--- config.mk ---
export PLATFORM = ihp-sg13g2
export DESIGN_NAME = priority_arbiter_n
export DESIGN_NICKNAME = d
export VERILOG_FILES = /design/src/rtl/priority_arbiter_n.sv
export SDC_FILE = /design/constraint.sdc
export NUM_CORES = 1
export LEC_CHECK = 0
export BUFFER_PORTS_ARGS = -buffer_cell sg13g2_buf_2
export CORE_AREA = 18 18 81 84
export CTS_CLUSTER_DIAMETER = 40
export DETAILED_ROUTE_END_ITERATION = 10
export DIE_AREA = 0 0 99 102
export PLACE_DENSITY_LB_ADDON = 0.25
export REMOVE_ABC_BUFFERS = 1
export SYNTH_ARGS = -nofsm -noshare
export SYNTH_HDL_FRONTEND = slang
export SYNTH_SLANG_ARGS = --single-unit
--- constraint.sdc ---
create_clock -name clk -period 2.1 [get_ports clk]
set_input_delay 0.21 -clock clk [delete_from_list [all_inputs] [get_ports clk]]
set_output_delay 0.21 -clock clk [all_outputs]
set_load 0.01 [all_outputs]
--- src/rtl/priority_arbiter_n.sv ---
// priority_arbiter_n: N-way arbiter (fixed priority or round-robin) with a per-owner hold limit.
// Optional macro ARB_LOCK_EN adds a lock input that lets an owner stay past MAX_HOLD.
module priority_arbiter_n #(
  parameter int unsigned N        = 4,
  parameter int unsigned MAX_HOLD = 8
) (
  input  logic                 clk,
  input  logic                 rst,
  input  logic                 pr_en,
  input  logic                 rot_en,
  input  logic [N-1:0]         req,
`ifdef ARB_LOCK_EN
  input  logic [N-1:0]         lock,
`endif
  output logic [N-1:0]         gnt,
  output logic [$clog2(N)-1:0] gnt_id,
  output logic                 busy
);

  localparam int unsigned IW = $clog2(N);
  localparam int unsigned CW = 8;
  localparam logic [CW-1:0] HOLD_MAX = CW'(MAX_HOLD);

  typedef enum logic {IDLE, GRANT} state_t;

  state_t        state, state_n;
  logic [N-1:0]  gnt_n;
  logic [IW-1:0] gnt_id_n;
  logic          busy_n;
  logic [CW-1:0] cnt, cnt_n;
  logic [IW-1:0] last_owner, last_n;
  logic [IW-1:0] win_id;
  logic          win_found;
  logic          owner_req, at_max, locked, keep, expire;
  logic [N-1:0]  cand;

  // Index visited at step k of the search; round-robin starts just past the last owner
  function automatic logic [IW-1:0] scan_idx(input logic [IW-1:0] base, input logic rr,
                                             input int unsigned k);
    int unsigned s;
    s = rr ? (32'(base) + 32'd1 + k) % N : k;
    return IW'(s);
  endfunction

  assign owner_req = req[gnt_id];
  assign at_max    = (cnt == HOLD_MAX);
`ifdef ARB_LOCK_EN
  assign locked    = lock[gnt_id] & owner_req;
`else
  assign locked    = 1'b0;
`endif
  assign keep      = (state == GRANT) && owner_req && (!at_max || locked);
  assign expire    = (state == GRANT) && owner_req && at_max && !locked;
  // An owner whose hold expired sits out this one arbitration
  assign cand      = expire ? (req & ~gnt) : req;

  always_comb begin
    win_found = 1'b0;
    win_id    = '0;
    for (int unsigned k = 0; k < N; k++) begin
      if (!win_found && cand[scan_idx(last_owner, rot_en, k)]) begin
        win_found = 1'b1;
        win_id    = scan_idx(last_owner, rot_en, k);
      end
    end
  end

  always_ff @(posedge clk) begin
    if (!rst) begin
      state      <= IDLE;
      gnt        <= '0;
      gnt_id     <= '0;
      busy       <= 1'b0;
      cnt        <= '0;
      last_owner <= IW'(N - 1);
    end else begin
      state      <= state_n;
      gnt        <= gnt_n;
      gnt_id     <= gnt_id_n;
      busy       <= busy_n;
      cnt        <= cnt_n;
      last_owner <= last_n;
    end
  end

  always_comb begin
    state_n  = state;
    gnt_n    = gnt;
    gnt_id_n = gnt_id;
    busy_n   = busy;
    cnt_n    = cnt;
    last_n   = last_owner;
    if (pr_en) begin
      case (state)
        IDLE: begin
          if (win_found) begin
            state_n  = GRANT;
            gnt_n    = N'(1) << win_id;
            gnt_id_n = win_id;
            busy_n   = 1'b1;
            cnt_n    = CW'(1);
            last_n   = win_id;
          end
        end
        GRANT: begin
          if (keep) begin
            if (!at_max) cnt_n = cnt + CW'(1);
          end else if (win_found) begin
            gnt_n    = N'(1) << win_id;
            gnt_id_n = win_id;
            busy_n   = 1'b1;
            cnt_n    = CW'(1);
            last_n   = win_id;
          end else if (expire) begin
            // Sole requester after expiry: re-granted in place with a fresh count
            cnt_n  = CW'(1);
            last_n = gnt_id;
          end else begin
            state_n  = IDLE;
            gnt_n    = '0;
            gnt_id_n = '0;
            busy_n   = 1'b0;
            cnt_n    = '0;
          end
        end
        default: state_n = IDLE;
      endcase
    end
  end

endmodule

==> results of run 1 <==
## through the flow
stage | cell area, um2 | setup slack (ps) | utilization (%) | hold WS, ps
after global routing | 2364 | 1.934 | 58.96 | 191.7
after CTS | 2364 | 191.9 | 58.96 | 190.9
after global placement | 2308 | 269.6 | 57.56 | 308.9
after detailed placement | 2308 | 203.6 | 57.56 | 303.7
after floorplan | 2159 | 406.2 | - | 275.4
final | 2364 | 176.9 | 58.96 | 209.0
## sequential cells by signal (all words and copies together), names as in the netlist
register,flops
busy,1
cnt,8
gnt,4
gnt_id,2
last_owner,2
state,1
## cell usage after synthesis, drive strengths merged
cell type  count  area, um2
a21o           3      38.10
a21oi          9      87.09
a22oi          5      54.24
and2           4      36.29
and3           2      25.40
and4           1      16.33
buf            2      30.84
dfrbpq        18      881.8
inv           12      65.32
mux2           2      36.29
nand2         10      72.58
nand2b         5      45.36
nand3          8      72.58
nand3b         2      25.40
nand4          8      87.09
nor2          18      134.3
nor2b          4      36.29
nor3           6      54.43
nor4           1      21.77
o21ai         15      136.1
or3            1      14.52
tiehi          1      7.258
xnor2          3      43.55
xor2           3      43.55
## kinds of logic after synthesis
kind of cell	after synthesis	synth area share, %
other cells	1	0.3512
mux	2	1.756
compound gates	32	15.27
flops	18	42.67
xor+xnor	6	4.215
buf+inv	14	4.654
simple gates	70	31.08
## metal layers
layer | part of all wire (%) | wire length [um] | up-vias
Metal4 | 6.7 | 253 | 0
Metal5 | 0 | 0 | -
Metal1 | - | - | 570
Metal3 | 39 | 1480 | 38
Metal2 | 54 | 2059 | 448
## worst max-delay path by stage
stage / slack, ps / startpoint / end / depth (start not counted)
final: 180 / gnt_id[0] / gnt[1] / 10
after global routing: 2 / gnt_id[0] / cnt[3] / 9
after CTS: 190 / gnt_id[0] / gnt[1] / 10
after detailed placement: 200 / state / gnt[1] / 10
after global placement: 270 / gnt_id[0] / cnt[3] / 9
after floorplan: 410 / gnt_id[0] / cnt[3] / 8
## power breakdown
part            total, W  switching, W  internal (W)
combinational  0.0000829     0.0000508     0.0000321
sequential      0.000487     0.0000106      0.000477
clock           0.000128     0.0000781     0.0000502
## layout make-up
class	instances	share of cell area (%)
clock buffer	5	1.919
clock inverter	2	0.4605
inverter	12	2.763
multi-input combinational	110	45.74
sequential	18	37.30
tie	18	5.526
timing repair buffer	17	6.293
==> results.toml, run 1 <==
[outcome]
status = "completed"

[layout]
nFillCells = 236
multi_input_area_um2 = 1081
syn_to_final_growth_pct = 14.40
final_cells = 182
final_nets = 190
drive_gt1_share_pct = 13.19
final_cell_mix = "buf_2, dfrbpq_1, tiehi, nor2_1, o21ai_1"
seqCellArea_um2 = 881.8
final_common_cell = "buf_2"
n_antenna_cell = 0

[synth]
synth-warning-count = 1
seq_area_frac_synth_pct = 42.67
synth.avg_cell_area_um2 = 14.45
postSynthCellCount = 143
syn-cell-area_um2 = 2067
ys_types = 27
ys_ff_latch = 18

[detailed_routing]
drtIter0Drc = 122
avgRoutedWirePerCell_um = 20.84
viasPerCell = 5.802
ant_nets = 0
drt-pass1-iter-count = 4
num_vias = 1056
routed_wl_um = 3793
drc = 0

[setup_path]
required_ps = 2170
reg2reg_slack_ps = 180
regToRegEndpoint = "gnt[1]"
cp_top_family = "compound AO/OA/AOI/OAI gates"
r2r_start = "gnt_id[0]"
cp_max_fo = 8
crit_path_start_kind = "register"
slowest_delay_ps = 250
critPathKind = "reg -> reg"
cp_slowest_cell = "dfrbpq_1"
arrival_ps = 1990
worst-r2r-cell-count = 10
end_kind = "register"
crit_buf_inv = 2
crit_chain = "mux2_1, a22oi_1, buf_1, o21ai_1, and4_2, nor2_2, a21oi_2, buf_1, or3_2, o21ai_1"

[global_route]
grt.total_usage_pct = 5.820
grt_max_degree = 9
metal2_usage_pct = 14.76
antenna_found_initial = 0
use_metal4_pct = 0.7052
grtUsagemetal3_pct = 8.510
grt_pass1_wl_um = 6314
grt-ovfl-total = 0
busiest_layer = "Metal2"
grt_pass1_vias = 1077

[clock_tree]
cts_made_buffers = 5
root_buffer = "buf_2"
path_clk_slew_ps = 60
postCtsHoldBufs = 0
clock_path_buffers = 2
clock_latency_ps = 190
cts.sinks = 18
h-tree-depth = 2
cts_tree = "built"
postCtsSetupRepairBufs = 0
cts.repair.resized = 0

[pwr]
total_leakage_power_nw = 109.1
peakVddDrop_uv = 3142
pwr_density_cell_nw_per_um2 = 295.4
power.total_w = 0.0006985

[floorplan]
die-height_um = 102
initial_core_util_pct = 51.54
n_tap_cell = 0
die_area_um2 = 10100
die_w_um = 99
num_io_pins = 15
std_cell_rows = 17
core-area_um2 = 4010

[timing]
slew_violations = 0
finalSetupViolCount = 0
min_period_over_period_pct = 91.58
hold_viol_final = 0
worst_pin_slew_ps = 339.7
drv_fanout = 0
rsz0062_at_grt = "false"
fin_worst_skew_ps = 4.288
period_needed_ps = 1923
max_freq_mhz = 520.0
setup_tns_ps = 0
relSlewSlack_pct = 86.45

[min_path]
hold_start = "rst"
hold_class = "in -> reg"
min_to = "last_owner[1]"
holdPathStages = 2

[placed_design]
dp_hpwl_um = 3023
io_buffers = 14
place_inst = 175
place.gp.congestion = 0.4700

[run]
drv_cap = 0
Note: power is estimated with default switching activity, not from simulation.
==> run 2, diff against run 1 <==
--- a/config.mk
+++ b/config.mk
@@ -6,10 +6,12 @@
 export NUM_CORES = 1
 export LEC_CHECK = 0
 export BUFFER_PORTS_ARGS = -buffer_cell sg13g2_buf_2
-export CORE_AREA = 18 18 81 84
+export CELL_PAD_IN_SITES_DETAIL_PLACEMENT = 2
+export CELL_PAD_IN_SITES_GLOBAL_PLACEMENT = 2
+export CORE_ASPECT_RATIO = 0.7
+export CORE_UTILIZATION = 37
 export CTS_CLUSTER_DIAMETER = 40
 export DETAILED_ROUTE_END_ITERATION = 10
-export DIE_AREA = 0 0 99 102
 export PLACE_DENSITY_LB_ADDON = 0.25
 export REMOVE_ABC_BUFFERS = 1
 export SYNTH_ARGS = -nofsm -noshare
==> run 2 against run 1 <==
Compared with the run above: final cell count rose by 2.2%; routed wire length rose by 27%; hold slack improved by 8.5 ps; maximum frequency rose by 0.53%; clock power rose by 35%; utilization fell by 14 points; clock skew rose by 1.1 ps; via count rose by 4.8%; sequential cell count did not move; die area rose by 20%.
==> results.toml, run 2 (synthesis gave the netlist of run 1 again) <==
[detailed_routing]
drc = 0
drtIter0Drc = 101
viasPerCell = 5.952
routed_wl_um = 4835
ant_nets = 0
drt-pass1-iter-count = 5
avgRoutedWirePerCell_um = 25.99
num_vias = 1107

[setup_path]
crit_start = "cnt[4]"
cp_max_fo = 6
worst-r2r-cell-count = 9
crit_buf_inv = 1
critPathKind = "reg -> reg"
cp_top_family = "simple AND/OR/NAND/NOR gates"
crit_chain = "nor4_2, nand4_1, o21ai_1, and4_2, nor2_2, a21oi_2, buf_1, or3_2, o21ai_1"
required_ps = 2170
end_kind = "register"
crit_path_start_kind = "register"
slowest_delay_ps = 300
arrival_ps = 1980
reg2reg_slack_ps = 190
cp_slowest_cell = "o21ai_1"
cp_num_cells = 9
crit_top_cell = "o21ai_1"
r2r_start = "cnt[4]"

[global_route]
grt_pass1_vias = 1219
grt_max_degree = 9
antenna_found_initial = 0
grt-ovfl-total = 0
grt.total_usage_pct = 5.850
grt_pass1_wl_um = 7761

[placed_design]
io_buffers = 14
place.gp.congestion = 0.4607
dp_hpwl_um = 3905
place_inst = 176

[outcome]
status = "completed"

[timing]
max_freq_mhz = 522.7
finalSetupViolCount = 0
rsz0062_at_grt = "false"
drv_fanout = 0
min_period_over_period_pct = 91.10
worst_pin_slew_ps = 330.6
hold_viol_final = 0
fin_worst_skew_ps = 5.384
slew_violations = 0
setup_tns_ps = 0
period_needed_ps = 1913
relSlewSlack_pct = 86.82

[layout]
largest_register_ffs = 8
syn_to_final_growth_pct = 17.21
top_regs = "cnt x8, gnt x4"
top_register = "cnt"
drive_gt1_share_pct = 13.44
final_cells = 186
nFillCells = 377
final_nets = 194
final_cell_mix = "dfrbpq_1, tiehi, nor2_1, o21ai_1, buf_2"
n_antenna_cell = 0

[clock_tree]
root_buffer = "buf_4"
cts_made_buffers = 5
postCtsHoldBufs = 0
cts.repair.resized = 0
clock_latency_ps = 190
cts.sinks = 18
h-tree-depth = 2
postCtsSetupRepairBufs = 0
clock_path_buffers = 2
cts_tree = "built"
path_clk_slew_ps = 40

[min_path]
holdPathStages = 2
hold_class = "in -> reg"
hold_start = "rst"

[pwr]
pwr_density_cell_nw_per_um2 = 311.5
power.total_w = 0.0007545
total_leakage_power_nw = 185.1
peakVddDrop_uv = 3558

[floorplan]
num_io_pins = 15
core-area_um2 = 5371
die_w_um = 124.3
n_tap_cell = 0
die-height_um = 97.53
initial_core_util_pct = 38.48
die_area_um2 = 12130
std_cell_rows = 16

[run]
drv_cap = 0
run 2: cell count changes in the layout (fill, tap and decap cells not counted), sizes merged:
| cell | previous run | this run |
|---|---|---|
| buf | 22 | 26 |
run 2: through the flow:
stage                     hold WS, ps  util, %  instance area [um2]  worst slack [ps]
after floorplan                 275.4        -                 2159             406.2
after CTS                       213.7    44.66                 2399             158.2
after global routing            216.9    45.10                 2422             22.55
after global placement          314.3    43.11                 2315             287.6
after detailed placement        312.0    43.11                 2315             183.3
final                           217.5    45.10                 2422             187.0
run 2: final cells by class:
cell class / count / area [um2] / share of cell area [%]
multi-input combinational: 110 / 1081 / 44.64
sequential: 18 / 881.8 / 36.40
timing repair buffer: 21 / 179.6 / 7.416
tie: 18 / 130.6 / 5.393
clock buffer: 5 / 72.58 / 2.996
inverter: 12 / 65.32 / 2.697
clock inverter: 2 / 10.89 / 0.4494
run 2: worst paths after layout:
check / end
max: gnt[1]
min: last_owner[1]
max reg2reg: gnt[1]
min reg2reg: gnt[3]
run 2: layer usage:
layer / vias up / GRT usage [%] / wire, um
Metal4: 0 / 0 / 63
Metal5: - / 0 / 0
Metal3: 19 / 9.011 / 2152
Metal1: 578 / - / -
Metal2: 510 / 15.30 / 2618
run 2: where the power goes:
group / internal (W) / switching [W]
Clock: 0.0000903 / 0.0000828
Sequential: 0.000479 / 0.0000120
Combinational: 0.0000333 / 0.0000570
Total: 0.000603 / 0.000152
==> run 3, diff against run 2 <==
--- a/config.mk
+++ b/config.mk
@@ -9,7 +9,7 @@
 export CELL_PAD_IN_SITES_DETAIL_PLACEMENT = 2
 export CELL_PAD_IN_SITES_GLOBAL_PLACEMENT = 2
 export CORE_ASPECT_RATIO = 0.7
-export CORE_UTILIZATION = 37
+export CORE_UTILIZATION = 33
 export CTS_CLUSTER_DIAMETER = 40
 export DETAILED_ROUTE_END_ITERATION = 10
 export PLACE_DENSITY_LB_ADDON = 0.25
==> constraint.sdc (replaced) <==
create_clock -name clk -period 1.54 [get_ports clk]
set_input_delay 0.154 -clock clk [delete_from_list [all_inputs] [get_ports clk]]
set_output_delay 0.154 -clock clk [all_outputs]
set_load 0.01 [all_outputs]
==> run 3 against run 2 <==
Compared with the run above: the flow now finishes with violations (setup timing); clock skew rose by 3.8 ps; count of clock-buffer cells in the layout did not move; die area is 8.2% higher; clock power is 48% higher; power increased by 50%; via count increased by 35%; sequential power grew 36%; register-to-register slack worse by 480 ps; hold slack worse by 62 ps; final cell count increased by 33%; largest cell class unchanged.
==> results.toml, run 3 (synthesis gave the netlist of run 1 again) <==
[global_route]
grt-ovfl-total = 0
grt.total_usage_pct = 8.764
grt_max_degree = 8
antenna_found_initial = 0
grt_pass1_vias = 1609
grt_pass1_wl_um = 12180

[clock_tree]
clock_path_buffers = 2
clock_latency_ps = 200
cts_made_buffers = 5
h-tree-depth = 2
cts_tree = "built"
cts.sinks = 18
postCtsHoldBufs = 0
root_buffer = "buf_4"
path_clk_slew_ps = 50

[setup_path]
cp_max_fo = 5
arrival_ps = 1900
critPathKind = "reg -> reg"
regToRegEndpoint = "gnt[0]"
crit_top_cell = "buf_2"
end_kind = "register"
cp_top_family = "simple AND/OR/NAND/NOR gates"
r2r_start = "cnt[5]"
required_ps = 1610
slowest_delay_ps = 220
crit_path_start_kind = "register"
reg2reg_slack_ps = -300
cp_slowest_cell = "nand4_1"
crit_chain = "nor4_2, buf_2, nand4_1, o21ai_1, buf_2, buf_2, inv_1, a22oi_1, a21o_1, nand4_1, nand2_1"
worst-r2r-cell-count = 11
crit_buf_inv = 4

[timing]
relSlewSlack_pct = 89.84
hold_viol_final = 0
holdWs_ps = 155.8
layout_setup_ws_ps = -297.6
period_needed_ps = 1838
finalSetupViolCount = 18
fin_worst_skew_ps = 9.135
drv_fanout = 0
setup_tns_ps = -4588
rsz0062_at_grt = "true"
slew_violations = 0
min_period_over_period_pct = 119.3
worst_pin_slew_ps = 254.9
max_freq_mhz = 544.2

[placed_design]
dp_hpwl_um = 4765
io_buffers = 14
place.gp.congestion = 0.4918
place_inst = 217

[layout]
syn_to_final_growth_pct = 46.88
top_regs = "cnt x8, gnt x4"
drive_gt1_share_pct = 28.63
final_cell_mix = "buf_1, buf_2, tiehi, o21ai_1, dfrbpq_1"
n_antenna_cell = 0
postLayoutCoreUtil_pct = 50.21
final_cells = 248
final_nets = 256
top_register = "cnt"
final_common_cell = "buf_1"
largest_register_ffs = 8

[pwr]
power.total_w = 0.001128
peakVddDrop_uv = 9361
pwr_density_cell_nw_per_um2 = 371.7
total_leakage_power_nw = 197.7

[min_path]
hold_start = "rst"
min_to = "state"
holdPathStages = 2
hold_class = "in -> reg"

[detailed_routing]
drc = 0
num_vias = 1498
avgRoutedWirePerCell_um = 32.38
drt-pass1-iter-count = 4
drtIter0Drc = 141
ant_nets = 0
routed_wl_um = 8031
wl_metal4_um = 306
routed.top_layer = "Metal4"
dr_wl_metal3_um = 3276
wl_metal2_um = 4448
viasPerCell = 6.040

[floorplan]
std_cell_rows = 17
die-height_um = 101.2
n_tap_cell = 0
core-area_um2 = 6046
num_io_pins = 15
die_area_um2 = 13120
initial_core_util_pct = 34.18
die_w_um = 129.6

[outcome]
status = "finished with violations"
violations = "setup timing"

[run]
drv_cap = 0
==> run 3: what timing repair did <==
action,4_1_cts,5_1_grt
gates resized for setup,27,10
setup endpoints to repair,18,18
hold endpoints to repair,0,0
pin swaps,29,21
setup buffers,20,6
==> run 3: worst max path at each step <==
| stage | from | end | cells after the start |
|---|---|---|---|
| global placement | cnt[4] | gnt[2] | 9 |
| CTS | cnt[6] | gnt[1] | 10 |
| global route | cnt[5] | gnt[0] | 11 |
| floorplan | gnt_id[0] | cnt[3] | 8 |
| finish | cnt[5] | gnt[0] | 11 |
| detailed placement | cnt[4] | gnt[2] | 9 |
==> run 3: cell type report <==
cell class	instances	area, um2
inverters	12	65.32
repair buffers	83	693.1
multi-input cells	110	1176
flip-flops and latches	18	887.2
fillers	416	3010
clock buffers	5	72.58
tie cells	18	130.6
clock inverters	2	10.89
==> run 3: per-stage QoR <==
step | area [um2] | setup slack, ps
2_1_floorplan | 2159 | -153.8
3_3_place_gp | 2651 | -154.6
3_5_place_dp | 2651 | -309.9
4_1_cts | 2985 | -143.4
5_1_grt | 3035 | -456.4
6_report | 3035 | -297.6
==> run 3: where the power goes <==
part	internal, W	total, W	switching [W]
logic	0.0000858	0.000207	0.000121
registers	0.000653	0.000666	0.0000126
clock network	0.000124	0.000256	0.000132
total	0.000862	0.00113	0.000266
==> run 3: layer usage <==
layer,track usage (%),vias up
Metal5,0,-
Metal4,0.06911,0
Metal3,12.99,43
Metal2,22.91,751
Metal1,-,704
==> run 3: worst reg2reg max path: stages, from the launching register on <==
cell	delay (ps)
dfrbpq_2	200
nor4_2	160
buf_2	150
nand4_1	130
o21ai_1	190
buf_2	140
buf_2	90
inv_1	40
a22oi_1	140
a21o_1	150
nand4_1	220
nand2_1	90
